`config.mk`:
```
export PLATFORM = asap7
export DESIGN_NAME = road_scroll
export DESIGN_NICKNAME = d
export VERILOG_FILES = /design/src/rtl/road_pkg.sv /design/src/rtl/road_lfsr.sv /design/src/rtl/road_scroll.sv
export SDC_FILE = /design/constraint.sdc
export NUM_CORES = 1
export LEC_CHECK = 0
export ABC_CLOCK_PERIOD_IN_PS = 780
export BUFFER_PORTS_ARGS = -buffer_cell BUFx2_ASAP7_75t_R
export CAP_MARGIN = 10
export CORE_UTILIZATION = 60
export CORNER = TC
export DETAILED_ROUTE_END_ITERATION = 10
export GPL_TIMING_DRIVEN = 0
export PLACE_DENSITY = 0.87
export SLEW_MARGIN = 15
export SYNTH_ARGS = -nofsm -noshare
export SYNTH_HDL_FRONTEND = slang
export SYNTH_SLANG_ARGS = --single-unit
```
`constraint.sdc`:
```
# times in ps, capacitances in fF
create_clock -name clk -period 780 [get_ports clk]
set_clock_uncertainty 20 [all_clocks]
set_input_delay 39 -clock clk [delete_from_list [all_inputs] [get_ports clk]]
set_output_delay 39 -clock clk [all_outputs]
set_load 2 [all_outputs]
```
`src/rtl/road_pkg.sv`:
```
// Shared road types: renderer sprite codes, per-frame update FSM states, line width in tiles.
// No timing and no flow control here; only definitions imported by the road blocks.
package road_pkg;
  localparam int TILE_COLS = 20;

  localparam logic [1:0] SPR_EDGE  = 2'd0;
  localparam logic [1:0] SPR_LANE  = 2'd1;
  localparam logic [1:0] SPR_MARK  = 2'd2;
  localparam logic [1:0] SPR_GRASS = 2'd3;

  typedef enum logic [2:0] {
    ST_WAIT,
    ST_SCROLL,
    ST_LFSR,
    ST_CURVE,
    ST_DONE
  } state_t;
endpackage

```
`src/rtl/road_lfsr.sv`:
```
// 8-bit Fibonacci LFSR (x^8+x^6+x^5+x^4+1); the new value is visible the cycle after step.
// No backpressure: it holds whenever step is low and reloads SEED on reset.
module road_lfsr #(
  parameter logic [7:0] SEED = 8'hA5
) (
  input  logic       clk,
  input  logic       rst,
  input  logic       step,
  output logic [7:0] value
);
  always_ff @(posedge clk) begin
    if (rst) begin
      value <= SEED;
    end else if (step) begin
      value <= {value[6:0], value[7] ^ value[5] ^ value[4] ^ value[3]};
    end
  end
endmodule

```
`src/rtl/road_scroll.sv`:
```
// Per-frame road state: scroll accumulator, LFSR-steered left edge, zero-latency tile descriptor.
// A frame update takes 4 cycles; frame_start is dropped while busy or when enable is low.
module road_scroll
  import road_pkg::*;
#(
  parameter int         ROAD_W       = 8,
  parameter int         L_INIT       = 6,
  parameter int         L_MIN        = 0,
  parameter int         L_MAX        = 12,
  parameter int         CURVE_PERIOD = 16,
  parameter logic [7:0] LFSR_SEED    = 8'hA5
) (
  input  logic       clk,
  input  logic       rst,
  input  logic       frame_start,
  input  logic       enable,
  input  logic [2:0] speed,
  input  logic [8:0] H_pos,
  input  logic [8:0] V_pos,
  output logic [1:0] sprite_number,
  output logic [8:0] X,
  output logic [4:0] Y,
  output logic       mirror,
  output logic       update_done
);
  localparam int CW = (CURVE_PERIOD > 1) ? $clog2(CURVE_PERIOD) : 1;

  state_t        state;
  logic [7:0]    acc;
  logic [7:0]    lfsr;
  logic [4:0]    left;
  logic [CW-1:0] frame_cnt;

  road_lfsr #(.SEED(LFSR_SEED)) u_lfsr (
    .clk   (clk),
    .rst   (rst),
    .step  (state == ST_LFSR),
    .value (lfsr)
  );

  always_ff @(posedge clk) begin
    if (rst) begin
      state       <= ST_WAIT;
      acc         <= 8'd0;
      left        <= 5'(L_INIT);
      frame_cnt   <= '0;
      update_done <= 1'b0;
    end else begin
      update_done <= 1'b0;
      case (state)
        ST_WAIT: begin
          if (frame_start && enable) state <= ST_SCROLL;
        end
        ST_SCROLL: begin
          acc   <= acc + {5'd0, speed};
          state <= ST_LFSR;
        end
        ST_LFSR: begin
          state <= ST_CURVE;
        end
        ST_CURVE: begin
          // lfsr was stepped in the previous state, so the decision uses the fresh value
          if (frame_cnt == CW'(CURVE_PERIOD - 1)) begin
            frame_cnt <= '0;
            case (lfsr[1:0])
              2'b00: if (left != 5'(L_MIN)) left <= left - 5'd1;
              2'b01: if (left != 5'(L_MAX)) left <= left + 5'd1;
              default: ;
            endcase
          end else begin
            frame_cnt <= frame_cnt + 1'b1;
          end
          update_done <= 1'b1;
          state       <= ST_DONE;
        end
        ST_DONE: begin
          state <= ST_WAIT;
        end
        default: state <= ST_WAIT;
      endcase
    end
  end

  // 6-bit column arithmetic so right-edge/centre positions never wrap
  logic [5:0] col, left_col, right_col, mark_col;
  assign col       = {1'b0, H_pos[8:4]};
  assign left_col  = {1'b0, left};
  assign right_col = left_col + 6'(ROAD_W - 1);
  assign mark_col  = left_col + 6'(ROAD_W / 2);

  always_comb begin
    sprite_number = SPR_GRASS;
    mirror        = H_pos[4] ^ lfsr[0];
    if (col == left_col) begin
      sprite_number = SPR_EDGE;
      mirror        = 1'b0;
    end else if (col == right_col) begin
      sprite_number = SPR_EDGE;
      mirror        = 1'b1;
    end else if (col > left_col && col < right_col) begin
      sprite_number = (col == mark_col) ? SPR_MARK : SPR_LANE;
      mirror        = 1'b0;
    end
  end

  assign X = {H_pos[8:4], 4'b0000};
  assign Y = acc[7:3];

  logic inputs_unused;
  assign inputs_unused = ^{V_pos, H_pos[3:0], lfsr[7:2]};
endmodule

```
==> flow_summary.html, run 1 <==
<table>
<tr><th>Metric</th><th>Value</th></tr>
<tr><th colspan="2">Clock network</th></tr>
<tr><td>Post-cts sizing count</td><td>0</td></tr>
<tr><td>Clk sink count</td><td>29</td></tr>
<tr><td>Clk root buf</td><td>BUFx2_ASAP7_75t_R</td></tr>
<tr><td>Total number of H-tree levels</td><td>2</td></tr>
<tr><td>Reg clk slew, reported paths</td><td>29 ps</td></tr>
<tr><td>Latest clock arrival within the worst-skew pair</td><td>50 ps</td></tr>
<tr><td>Number of buffers created by CTS</td><td>5</td></tr>
<tr><td>Post-CTS setup repair buffer count</td><td>0</td></tr>
<tr><td>Clock tree from TritonCTS</td><td>done</td></tr>
<tr><td>Clk buf depth</td><td>2</td></tr>
<tr><th colspan="2">Worst hold path</th></tr>
<tr><td>Hold depth</td><td>3</td></tr>
<tr><td>Hold WC Path Type</td><td>input port to register</td></tr>
<tr><th colspan="2">Setup path</th></tr>
<tr><td>Logic depth of the worst register-to-register path</td><td>9</td></tr>
<tr><td>Nature of the critical path endpoint</td><td>primary output</td></tr>
<tr><td>Kind of launch point of the worst setup path</td><td>register</td></tr>
<tr><td>Largest fanout of any net on the critical path</td><td>10</td></tr>
<tr><td>Startpoint-to-endpoint class of the critical path</td><td>register to primary output</td></tr>
<tr><td>Capture point of the critical path</td><td>sprite_number[1]</td></tr>
<tr><td>Setup slack on the worst flop-to-flop path</td><td>446 ps</td></tr>
<tr><td>Worst reg2reg path endpoint</td><td>left[4]</td></tr>
<tr><td>Data arrival time at the worst-slack endpoint</td><td>341 ps</td></tr>
<tr><td>Data required time of the worst path</td><td>721 ps</td></tr>
<tr><td>Origin of the critical flop-to-flop path</td><td>u_lfsr.value[0]</td></tr>
<tr><td>Launch point of the worst path</td><td>left[1]</td></tr>
<tr><th colspan="2">STA</th></tr>
<tr><td>Max-Slew Margin vs Limit</td><td>83.5%</td></tr>
<tr><td>Worst-case hold slack</td><td>3.15 ps</td></tr>
<tr><td>Max Freq</td><td>2.50 GHz</td></tr>
<tr><td>Number of endpoints with negative hold slack in the final report</td><td>0</td></tr>
<tr><td>Final Max Slew Viols</td><td>0</td></tr>
<tr><td>Setup TNS</td><td>0 ps</td></tr>
<tr><td>Setup repair after global routing missed its margin</td><td>false</td></tr>
<tr><td>Final worst-path cycle share</td><td>51.3%</td></tr>
<tr><td>Minimum clock period</td><td>400 ps</td></tr>
<tr><td>Least-Margin Pin Slew</td><td>52.9 ps</td></tr>
<tr><td>Count of endpoints failing setup in the final report</td><td>0</td></tr>
<tr><th colspan="2">Job</th></tr>
<tr><td>Max cap viols</td><td>0</td></tr>
<tr><th colspan="2">Global route</th></tr>
<tr><td>Largest net degree at the start of global routing</td><td>11</td></tr>
<tr><td>Overall track demand over capacity in global routing</td><td>7.63%</td></tr>
<tr><td>Vias in the first global route</td><td>1,859</td></tr>
<tr><td>Overflow left after global routing</td><td>0</td></tr>
<tr><td>First-pass GRT wire length</td><td>762 um</td></tr>
<tr><th colspan="2">Place</th></tr>
<tr><td>Cell area after placement</td><td>30.8 um2</td></tr>
<tr><td>Final weighted congestion of routability-driven global placement</td><td>0.526</td></tr>
<tr><td>Input/output buffers</td><td>21</td></tr>
<tr><td>Post-DP HPWL</td><td>337 um</td></tr>
<tr><th colspan="2">Power and ir drop</th></tr>
<tr><td>Static leakage power</td><td>29.5 nW</td></tr>
<tr><td>Worst IR Drop VDD</td><td>806 uV</td></tr>
<tr><td>Total design power</td><td>0.0000990 W</td></tr>
<tr><td>PD cells</td><td>3120 nW/um2</td></tr>
<tr><th colspan="2">Die</th></tr>
<tr><td>Floorplan die area</td><td>77.5 um2</td></tr>
<tr><td>Effective utilization at floorplan</td><td>63.5%</td></tr>
<tr><td>FP Rows</td><td>24</td></tr>
<tr><td>Count of pins on the block boundary</td><td>43</td></tr>
<tr><td>Die extent in y</td><td>8.80 um</td></tr>
<tr><td>Horiz. Die Dim</td><td>8.80 um</td></tr>
<tr><td>Std-Cell Core Area</td><td>43.7 um2</td></tr>
<tr><th colspan="2">Drt</th></tr>
<tr><td>Drt first-iter violations</td><td>33</td></tr>
<tr><td>Number of routed nets with antenna violations</td><td>0</td></tr>
<tr><td>Detailed-route via count</td><td>1,885</td></tr>
<tr><td>Routed wirelength normalized by instance count</td><td>1.42 um</td></tr>
<tr><td>Number of vias per cell</td><td>6.12</td></tr>
<tr><td>Number of detailed-route iterations in the first pass</td><td>2</td></tr>
<tr><td>Wire length after detailed routing</td><td>437 um</td></tr>
<tr><td>Count of unresolved DRC violations after routing</td><td>0</td></tr>
<tr><th colspan="2">Finish</th></tr>
<tr><td>ANT cells</td><td>0</td></tr>
<tr><td>Final instance area</td><td>31.7 um2</td></tr>
<tr><td>Area growth syn-to-layout</td><td>14.2%</td></tr>
<tr><td>Number of nets in the layout</td><td>287</td></tr>
<tr><td>Ratio of cells with drive above 1 in the final layout</td><td>41.2%</td></tr>
<tr><th colspan="2">Yosys</th></tr>
<tr><td>Share of synthesized flip-flops with an asynchronous set or reset</td><td>0%</td></tr>
<tr><td>Number of distinct library cell variants in the gate-level netlist after synthesis</td><td>37</td></tr>
<tr><td>Synth Instances</td><td>227</td></tr>
<tr><td>Count leader, synth</td><td>DFFHQNx1_ASAP7_75t_R</td></tr>
<tr><td>Mapped cell area</td><td>27.8 um2</td></tr>
<tr><td>Mean cell area of the mapped netlist</td><td>0.122 um2</td></tr>
<tr><td>Cell accounting for the most synthesized area</td><td>DFFHQNx1_ASAP7_75t_R</td></tr>
<tr><td>Synth top cells by count</td><td>29 x DFFHQNx1_ASAP7_75t_R, 25 x INVx1_ASAP7_75t_R, 23 x BUFx2_ASAP7_75t_R, 21 x NAND2x1_ASAP7_75t_R, 14 x AO21x1_ASAP7_75t_R</td></tr>
<tr><td>Number of synthesized register bits</td><td>29</td></tr>
<tr><td>Top flip-flop cell by instance count after synthesis</td><td>DFFHQNx1_ASAP7_75t_R</td></tr>
<tr><td>Register area share after synthesis</td><td>30.5%</td></tr>
<tr><td>Yosys Warn Count</td><td>1</td></tr>
<tr><td>Area contributors post-synth</td><td>DFFHQNx1_ASAP7_75t_R 30%, NAND2x1_ASAP7_75t_R 6.6%, BUFx2_ASAP7_75t_R 6.0%</td></tr>
<tr><td>Top cell type's share of synthesized area</td><td>30.5%</td></tr>
<tr><th colspan="2">Outcome</th></tr>
<tr><td>Run status</td><td>completed</td></tr>
</table>
==> power breakdown <==
| part | internal [W] | switching, W |
|---|---|---|
| clock | 0.0000165 | 0.0000151 |
| sequential | 0.0000463 | 0.00000146 |
| combinational | 0.00000982 | 0.00000981 |
==> metrics by stage <==
step	worst slack, ps	std cells	util, %
floorplan	471	230	-
global placement	442	299	70.5
detailed placement	440	299	70.5
CTS	380	308	72.5
global route	366	308	72.5
finish	380	308	72.5
==> what timing repair did <==
| item | CTS | global route |
|---|---|---|
| endpoints found under the hold margin | 8 | 0 |
| setup endpoints to repair | 0 | 0 |
| hold buffers | 1 | 0 |
==> logic make-up after synthesis <==
logic type	Yosys count	synth area share, %
and+or+nand+nor	75	24.6
DFF	29	30.5
xor gates and xnor gates	18	10.6
AOI/OAI and AO/OA	46	19.7
buffers and inverters	54	11.8
other	1	0.158
adders and majority gates	4	2.68
==> area by class of cell <==
type,instances,area [um2]
Multi-Input combinational cell,143,16.0
Fill cell,245,12.0
Sequential cell,29,8.46
Buffer,27,2.06
Timing Repair Buffer,22,1.60
Tap cell,48,1.40
Inverter,27,1.21
Clock buffer,8,0.802
Tie cell,4,0.175
==> state kept, by name, summed over array words and instances, names as in the netlist <==
| register | cells |
|---|---|
| left | 5 |
| update_done | 1 |
| state | 3 |
| frame_cnt | 4 |
| acc | 8 |
| u_lfsr.value | 8 |
==> critical path: stages (launching register included) <==
cell and delay [ps]:
DFFHQNx1_ASAP7_75t_R 73, BUFx3_ASAP7_75t_R 40, AND2x2_ASAP7_75t_R 26, AO221x1_ASAP7_75t_R 32, AOI22x1_ASAP7_75t_R 20, AND4x1_ASAP7_75t_R 45
AOI21x1_ASAP7_75t_R 13, OA21x2_ASAP7_75t_R 18, BUFx2_ASAP7_75t_R 21
==> metal layers <==
| layer | track usage (%) | vias to the layer above | wire (um) |
|---|---|---|---|
| M6 | 0 | 0 | 0 |
| M3 | 15.0 | 92 | 209 |
| M4 | 3.06 | 19 | 39 |
| M1 | - | 782 | - |
| M2 | 16.1 | 992 | 171 |
| M5 | 3.03 | 0 | 16 |
| M7 | 0 | - | 0 |
==> worst min-delay path by stage <==
stage | slack, ps | to | startpoint
finish | 3 | state[0] | enable
global route | 2 | state[0] | enable
CTS | 2 | state[0] | enable
detailed placement | 46 | state[0] | state[2]
global placement | 45 | state[0] | state[2]
floorplan | 42 | acc[0] | speed[0]
==> cells in the final DEF (no fill, tap or decap), types with 3 or more instances in the layout <==
master and instances:
BUFx2_ASAP7_75t_R 50, DFFHQNx1_ASAP7_75t_R 29, INVx1_ASAP7_75t_R 25, NAND2x1_ASAP7_75t_R 21, AO21x1_ASAP7_75t_R 14, AND3x1_ASAP7_75t_R 13, AND2x2_ASAP7_75t_R 11, XNOR2x2_ASAP7_75t_R 10
OR3x1_ASAP7_75t_R 10, NOR2x1_ASAP7_75t_R 7, OA211x2_ASAP7_75t_R 7, OAI21x1_ASAP7_75t_R 6, XOR2x2_ASAP7_75t_R 5, OR4x1_ASAP7_75t_R 5, OA21x2_ASAP7_75t_R 4, TIELOx1_ASAP7_75t_R 4
BUFx3_ASAP7_75t_R 3, BUFx4f_ASAP7_75t_R 3, OR2x2_ASAP7_75t_R 3, FAx1_ASAP7_75t_R 3
No activity file was read; power rests on OpenSTA's default activity.
==> run 2, diff against run 1 <==
Settings changed: ABC_CLOCK_PERIOD_IN_PS 780 to 337, CORE_UTILIZATION 60 to 50, PLACE_DENSITY 0.87 to 0.77.
Clock period 780 ps to 337 ps, I/O delays scaled along.
==> flow_summary.html, run 2 (synthesized netlist as in run 1, its figures left out) <==
<table>
<tr><th>Metric</th><th>Value</th></tr>
<tr><th colspan="2">Outcome</th></tr>
<tr><td>Run status</td><td>finished with violations</td></tr>
<tr><td>Failing checks</td><td>setup timing</td></tr>
<tr><th colspan="2">Die</th></tr>
<tr><td>Die extent in y</td><td>9.45 um (+7.4%)</td></tr>
<tr><td>Floorplan die area</td><td>89.3 um2 (+15%)</td></tr>
<tr><td>Horiz. Die Dim</td><td>9.45 um (+7.4%)</td></tr>
<tr><td>Effective utilization at floorplan</td><td>51.5% (-12 points)</td></tr>
<tr><td>FP Rows</td><td>27 (+13%)</td></tr>
<tr><td>Std-Cell Core Area</td><td>53.9 um2 (+23%)</td></tr>
<tr><td>Count of pins on the block boundary</td><td>43 (unchanged)</td></tr>
<tr><th colspan="2">Worst hold path</th></tr>
<tr><td>Hold WC Path Type</td><td>input port to register</td></tr>
<tr><th colspan="2">Finish</th></tr>
<tr><td>Commonest non-fill, non-tap cells in the layout</td><td>57 x BUFx2_ASAP7_75t_R, 29 x DFFHQNx1_ASAP7_75t_R, 25 x INVx1_ASAP7_75t_R</td></tr>
<tr><td>Number of nets in the layout</td><td>309 (+7.7%)</td></tr>
<tr><td>Leading cell type in the layout, fill and taps excluded</td><td>BUFx2_ASAP7_75t_R</td></tr>
<tr><td>Area growth syn-to-layout</td><td>21.9%</td></tr>
<tr><td>Filler cell count</td><td>301 (+23%)</td></tr>
<tr><td>Largest registers ranked by flip-flop count</td><td>acc x8, u_lfsr.value x8, left x5</td></tr>
<tr><td>Util after Layout</td><td>62.7% (-9.7 points)</td></tr>
<tr><td>Fin cells</td><td>336 (+9.1%)</td></tr>
<tr><td>ANT cells</td><td>0 (unchanged)</td></tr>
<tr><td>Ratio of cells with drive above 1 in the final layout</td><td>46.5% (+5.3 points)</td></tr>
<tr><th colspan="2">Clock network</th></tr>
<tr><td>Clk buf depth</td><td>2 (unchanged)</td></tr>
<tr><td>Clock tree from TritonCTS</td><td>done</td></tr>
<tr><td>Clk root buf</td><td>BUFx2_ASAP7_75t_R</td></tr>
<tr><td>Number of buffers created by CTS</td><td>5 (unchanged)</td></tr>
<tr><td>Reg clk slew, reported paths</td><td>27 ps (-2 ps)</td></tr>
<tr><td>Total number of H-tree levels</td><td>2 (unchanged)</td></tr>
<tr><td>Clk sink count</td><td>29 (unchanged)</td></tr>
<tr><td>Latest clock arrival within the worst-skew pair</td><td>48 ps (about the same)</td></tr>
<tr><th colspan="2">Drt</th></tr>
<tr><td>Drt first-iter violations</td><td>29 (-12%)</td></tr>
<tr><td>Wire length after detailed routing</td><td>433 um (-0.92%)</td></tr>
<tr><td>Number of detailed-route iterations in the first pass</td><td>3 (+1)</td></tr>
<tr><td>Detailed-route via count</td><td>1,962 (+4.1%)</td></tr>
<tr><td>Count of unresolved DRC violations after routing</td><td>0 (unchanged)</td></tr>
<tr><td>Number of vias per cell</td><td>5.84 (-4.6%)</td></tr>
<tr><td>Number of routed nets with antenna violations</td><td>0 (unchanged)</td></tr>
<tr><td>Routed wirelength normalized by instance count</td><td>1.29 um (-9.2%)</td></tr>
<tr><th colspan="2">STA</th></tr>
<tr><td>Max-Slew Margin vs Limit</td><td>83.5% (about the same)</td></tr>
<tr><td>Final worst-path cycle share</td><td>102%</td></tr>
<tr><td>Minimum clock period</td><td>345 ps</td></tr>
<tr><td>Count of endpoints failing setup in the final report</td><td>1 (+1)</td></tr>
<tr><td>Setup repair after global routing missed its margin</td><td>true</td></tr>
<tr><td>Least-Margin Pin Slew</td><td>52.7 ps (-0.172 ps)</td></tr>
<tr><td>Final Max Slew Viols</td><td>0 (unchanged)</td></tr>
<tr><td>Max Freq</td><td>2.90 GHz</td></tr>
<tr><td>Number of endpoints with negative hold slack in the final report</td><td>0 (unchanged)</td></tr>
<tr><td>Final worst slack</td><td>-7.83 ps (-388 ps)</td></tr>
<tr><td>Setup TNS</td><td>-7.83 ps (-7.83 ps)</td></tr>
<tr><th colspan="2">Setup path</th></tr>
<tr><td>Nature of the critical path endpoint</td><td>primary output</td></tr>
<tr><td>Sum of buffers and inverters on the critical path</td><td>2 (unchanged)</td></tr>
<tr><td>Crit-path cells</td><td>BUFx3, XOR2x2, AO22x1, AO32x1, AND4x2, AOI21x1, OA21x2, BUFx3</td></tr>
<tr><td>Kind of launch point of the worst setup path</td><td>register</td></tr>
<tr><td>Startpoint-to-endpoint class of the critical path</td><td>register to primary output</td></tr>
<tr><td>Slowest cell on the critical path</td><td>DFFHQNx1_ASAP7_75t_R</td></tr>
<tr><td>Data required time of the worst path</td><td>300 ps (-421 ps)</td></tr>
<tr><td>Crit-path most repeated cell</td><td>BUFx3_ASAP7_75t_R</td></tr>
<tr><td>Data arrival time at the worst-slack endpoint</td><td>308 ps (-33 ps)</td></tr>
<tr><td>Largest fanout of any net on the critical path</td><td>3 (-7)</td></tr>
<tr><td>Top delay family on crit path</td><td>compound AO/OA/AOI/OAI gates</td></tr>
<tr><td>Slowest Stage Delay on Critical Path</td><td>60 ps (-13 ps)</td></tr>
<tr><th colspan="2">Power and ir drop</th></tr>
<tr><td>PD cells</td><td>6370 nW/um2 (+100%)</td></tr>
<tr><td>Static leakage power</td><td>33.6 nW (+14%)</td></tr>
<tr><td>Worst IR Drop VDD</td><td>1820 uV (+130%)</td></tr>
<tr><th colspan="2">Global route</th></tr>
<tr><td>First-pass GRT wire length</td><td>741 um (-2.8%)</td></tr>
<tr><td>Overflow left after global routing</td><td>0 (unchanged)</td></tr>
<tr><td>Largest net degree at the start of global routing</td><td>11 (unchanged)</td></tr>
<tr><td>Overall track demand over capacity in global routing</td><td>6.30% (-1.3 points)</td></tr>
<tr><td>Vias in the first global route</td><td>1,889 (+1.6%)</td></tr>
<tr><th colspan="2">Place</th></tr>
<tr><td>Final weighted congestion of routability-driven global placement</td><td>0.516 (-1.8%)</td></tr>
<tr><td>Input/output buffers</td><td>21 (unchanged)</td></tr>
<tr><td>Placed Cells</td><td>305 (+2.0%)</td></tr>
<tr><td>Post-DP HPWL</td><td>321 um (-4.8%)</td></tr>
<tr><th colspan="2">Job</th></tr>
<tr><td>Max cap viols</td><td>0 (unchanged)</td></tr>
</table>
[run 2: power by group]
group,total [W],switching (W),internal [W]
Combinational,0.0000483,0.0000232,0.0000250
Clock,0.0000567,0.0000330,0.0000237
Sequential,0.000110,0.00000324,0.000107
Total,0.000215,0.0000594,0.000156
[run 2: stage by stage]
stage | setup WS [ps] | hold slack [ps] | total power, W | area, um2
floorplan | 28.5 | 19.7 | 0.000152 | 27.9
global placement | 11.4 | 29.2 | 0.000159 | 31.0
detailed placement | 8.47 | 29.9 | 0.000160 | 31.0
CTS | -8.91 | 3.52 | 0.000215 | 33.1
global route | -18.6 | 3.97 | 0.000222 | 33.8
finish | -7.83 | 5.12 | 0.000215 | 33.8
[run 2: final timing paths]
check	depth (start not counted)	slack, ps	endpoint	startpoint
worst min-delay path	4	5	acc[3]	speed[2]
worst min register to register	2	47	frame_cnt[2]	frame_cnt[2]
worst max register to register	9	12	left[4]	u_lfsr.value[0]
worst max-delay path	8	-8	sprite_number[1]	left[1]
[run 2: per-layer routing]
metal	vias to the layer above	wire length (um)	track usage, %
M1	828	-	-
M2	1025	174	13.8
M3	87	202	11.9
M4	22	35	2.08
M5	0	20	3.00
M6	0	0	0
M7	-	0	0
[run 2: worst reg2reg max path, stage by stage, from the launching register on]
cell and delay [ps]:
DFFHQNx1_ASAP7_75t_R 66, INVx1_ASAP7_75t_R 27, NAND2x2_ASAP7_75t_R 24, INVx1_ASAP7_75t_R 22, FAx1_ASAP7_75t_R 31, INVx1_ASAP7_75t_R 20, OR4x1_ASAP7_75t_R 39, AO21x1_ASAP7_75t_R 26
XOR2x1_ASAP7_75t_R 27, AND2x4_ASAP7_75t_R 21
[run 2: cell type report]
class	count	area (um2)	share of cell area (%)
buffer	27	2.23	6.59
inverter	27	1.21	3.58
clock buffer	8	0.583	1.72
tap	54	1.57	4.66
sequential	29	8.46	25.0
multi-input combinational	143	16.1	47.7
timing repair buffer	44	3.47	10.3
tie	4	0.175	0.517
[run 2: what timing repair did]
item | in CTS | in global routing
setup endpoints to repair | 3 | 4
cloned | 0 | 0
gates resized for setup | 8 | 2
pin swaps | 5 | 3
setup buffers | 7 | 8
hold endpoints to repair | 10 | 0
hold buffers | 8 | 0
==> run 3, diff against run 2 <==
Settings changed: PLACE_DENSITY 0.77 to 0.86.
==> flow_summary.html, run 3 (synthesized netlist as in run 1, its figures left out) <==
<table>
<tr><th>Metric</th><th>Value</th></tr>
<tr><th colspan="2">Outcome</th></tr>
<tr><td>Run status</td><td>finished with violations</td></tr>
<tr><td>Failing checks</td><td>setup timing</td></tr>
<tr><th colspan="2">Clock network</th></tr>
<tr><td>Clk sink count</td><td>29 (unchanged)</td></tr>
<tr><td>Total number of H-tree levels</td><td>2 (unchanged)</td></tr>
<tr><td>Clk root buf</td><td>BUFx2_ASAP7_75t_R</td></tr>
<tr><td>Clk buf depth</td><td>2 (unchanged)</td></tr>
<tr><td>Reg clk slew, reported paths</td><td>27 ps (about the same)</td></tr>
<tr><td>Clock tree from TritonCTS</td><td>done</td></tr>
<tr><td>Number of buffers created by CTS</td><td>5 (unchanged)</td></tr>
<tr><td>Latest clock arrival within the worst-skew pair</td><td>50 ps (about the same)</td></tr>
<tr><th colspan="2">Setup path</th></tr>
<tr><td>Startpoint-to-endpoint class of the critical path</td><td>register to primary output</td></tr>
<tr><td>Data required time of the worst path</td><td>300 ps (about the same)</td></tr>
<tr><td>Kind of launch point of the worst setup path</td><td>register</td></tr>
<tr><td>Largest fanout of any net on the critical path</td><td>3 (unchanged)</td></tr>
<tr><td>Data arrival time at the worst-slack endpoint</td><td>310 ps (+3 ps)</td></tr>
<tr><td>Nature of the critical path endpoint</td><td>primary output</td></tr>
<tr><th colspan="2">Drt</th></tr>
<tr><td>Number of detailed-route iterations in the first pass</td><td>2 (-1)</td></tr>
<tr><td>Number of routed nets with antenna violations</td><td>0 (unchanged)</td></tr>
<tr><td>Routed wirelength normalized by instance count</td><td>1.34 um (+4.3%)</td></tr>
<tr><td>M3 wire length</td><td>217 um (+7.4%)</td></tr>
<tr><td>Detailed-route via count</td><td>1,961 (-0.051%)</td></tr>
<tr><td>WL M2</td><td>173 um (-0.57%)</td></tr>
<tr><td>Routed wire length on M4</td><td>31 um (-11%)</td></tr>
<tr><td>Drt first-iter violations</td><td>49 (+69%)</td></tr>
<tr><td>Wire length after detailed routing</td><td>445 um (+2.8%)</td></tr>
<tr><td>Number of vias per cell</td><td>5.92 (+1.5%)</td></tr>
<tr><td>Count of unresolved DRC violations after routing</td><td>0 (unchanged)</td></tr>
<tr><th colspan="2">Power and ir drop</th></tr>
<tr><td>Static leakage power</td><td>32.4 nW (-3.5%)</td></tr>
<tr><td>PD cells</td><td>6470 nW/um2 (+1.6%)</td></tr>
<tr><td>Total design power</td><td>0.000216 W (+0.24%)</td></tr>
<tr><td>Worst IR Drop VDD</td><td>1440 uV (-21%)</td></tr>
<tr><th colspan="2">STA</th></tr>
<tr><td>Number of endpoints with negative hold slack in the final report</td><td>0 (unchanged)</td></tr>
<tr><td>Setup TNS</td><td>-12.1 ps (-4.28 ps)</td></tr>
<tr><td>Least-Margin Pin Slew</td><td>53.8 ps (+1.11 ps)</td></tr>
<tr><td>Final worst slack</td><td>-10.3 ps (-2.51 ps)</td></tr>
<tr><td>Minimum clock period</td><td>347 ps (+2.51 ps)</td></tr>
<tr><td>Max-Slew Margin vs Limit</td><td>83.2% (-0.35 points)</td></tr>
<tr><td>Count of endpoints failing setup in the final report</td><td>3 (+2)</td></tr>
<tr><td>Final worst-path cycle share</td><td>103% (+0.74 points)</td></tr>
<tr><td>Worst-case hold slack</td><td>4.02 ps (-1.11 ps)</td></tr>
<tr><td>Final Max Slew Viols</td><td>0 (unchanged)</td></tr>
<tr><td>Setup repair after global routing missed its margin</td><td>true</td></tr>
<tr><td>Max Freq</td><td>2.88 GHz (-0.72%)</td></tr>
<tr><th colspan="2">Finish</th></tr>
<tr><td>ANT cells</td><td>0 (unchanged)</td></tr>
<tr><td>Final instance area</td><td>33.4 um2 (-1.3%)</td></tr>
<tr><td>Number of nets in the layout</td><td>304 (-1.6%)</td></tr>
<tr><td>Leading cell type in the layout, fill and taps excluded</td><td>BUFx2_ASAP7_75t_R</td></tr>
<tr><td>Commonest non-fill, non-tap cells in the layout</td><td>58 x BUFx2_ASAP7_75t_R, 29 x DFFHQNx1_ASAP7_75t_R, 25 x INVx1_ASAP7_75t_R</td></tr>
<tr><td>Area growth syn-to-layout</td><td>20.2%</td></tr>
<tr><td>Ratio of cells with drive above 1 in the final layout</td><td>45.5% (-0.97 points)</td></tr>
<tr><td>Largest registers ranked by flip-flop count</td><td>acc x8, u_lfsr.value x8, left x5</td></tr>
<tr><td>Filler cell count</td><td>278 (-7.6%)</td></tr>
<tr><th colspan="2">Die</th></tr>
<tr><td>Die extent in y</td><td>9.45 um (unchanged)</td></tr>
<tr><td>Count of pins on the block boundary</td><td>43 (unchanged)</td></tr>
<tr><td>Effective utilization at floorplan</td><td>51.5% (unchanged)</td></tr>
<tr><td>Std-Cell Core Area</td><td>53.9 um2 (unchanged)</td></tr>
<tr><td>FP Rows</td><td>27 (unchanged)</td></tr>
<tr><td>Floorplan die area</td><td>89.3 um2 (unchanged)</td></tr>
<tr><td>Horiz. Die Dim</td><td>9.45 um (unchanged)</td></tr>
<tr><th colspan="2">Place</th></tr>
<tr><td>Post-DP HPWL</td><td>328 um (+2.2%)</td></tr>
<tr><td>Input/output buffers</td><td>21 (unchanged)</td></tr>
<tr><td>Final weighted congestion of routability-driven global placement</td><td>0.528 (+2.3%)</td></tr>
<tr><td>Cell area after placement</td><td>31.0 um2 (unchanged)</td></tr>
<tr><td>Post-placement setup slack</td><td>6.84 ps (-1.64 ps)</td></tr>
<tr><th colspan="2">Global route</th></tr>
<tr><td>Largest net degree at the start of global routing</td><td>11 (unchanged)</td></tr>
<tr><td>Vias in the first global route</td><td>1,879 (-0.53%)</td></tr>
<tr><td>Overall track demand over capacity in global routing</td><td>6.68% (+0.37 points)</td></tr>
<tr><td>First-pass GRT wire length</td><td>767 um (+3.5%)</td></tr>
<tr><td>Overflow left after global routing</td><td>0 (unchanged)</td></tr>
<tr><th colspan="2">Job</th></tr>
<tr><td>Max cap viols</td><td>0 (unchanged)</td></tr>
<tr><th colspan="2">Worst hold path</th></tr>
<tr><td>Hold WC Path Type</td><td>input port to register</td></tr>
</table>
[run 3: changes by cell type in the layout (fill, tap and decap cells not counted)]
cell and change:
BUFx2_ASAP7_75t_R +1, BUFx3_ASAP7_75t_R -6
[run 3: worst paths after layout]
check        depth (start not counted)  slack [ps]            start                to
min                                  4           4         speed[2]            acc[3]
min reg2reg                          2          49     frame_cnt[2]      frame_cnt[2]
max reg2reg                          9          12  u_lfsr.value[0]           left[4]
max                                  8         -10          left[1]  sprite_number[1]
[run 3: timing repair]
action / 4_1_cts / 5_1_grt
hold buffers: 8 / 0
setup buffers: 6 / 4
gates resized for setup: 7 / 2
pin swaps: 4 / 3
endpoints found under the setup margin: 3 / 4
endpoints found under the hold margin: 10 / 0
[run 3: report_power, final]
part            total, W  internal [W]  switching [W]
Combinational  0.0000483     0.0000252      0.0000231
Clock          0.0000571     0.0000237      0.0000335
Sequential      0.000110      0.000107     0.00000326
Total           0.000216      0.000156      0.0000598
[run 3: worst max-delay path: stages (launching register included)]
cell and delay (ps):
DFFHQNx1_ASAP7_75t_R 62, BUFx3_ASAP7_75t_R 28, XOR2x2_ASAP7_75t_R 34, AO22x1_ASAP7_75t_R 21, AO32x1_ASAP7_75t_R 25, AND4x2_ASAP7_75t_R 42, AOI21x1_ASAP7_75t_R 11, OA21x2_ASAP7_75t_R 19
BUFx6f_ASAP7_75t_R 17
[run 3: metrics by stage]
stage	instances	util [%]
global route	331	61.9
finish	331	61.9
global placement	305	57.5
floorplan	230	-
CTS	327	61.1
detailed placement	305	57.5
[run 3: layer usage]
layer | share of wire [%] | global-route usage, %
M2 | 39 | 13.8
M3 | 49 | 13.3
M4 | 7.0 | 2.22
M5 | 5.2 | 3.24
M6 | 0 | 0
M7 | 0 | 0
[run 3: cell type report]
type                       count  area, um2  share of cell area [%]
buffer                        27       2.17                    6.51
clock buffer                   8      0.583                    1.75
inverter                      27       1.21                    3.63
multi-input combinational    143       16.1                    48.3
sequential                    29       8.46                    25.3
tap                           54       1.57                    4.72
tie                            4      0.175                   0.524
timing repair buffer          39       3.08                    9.22
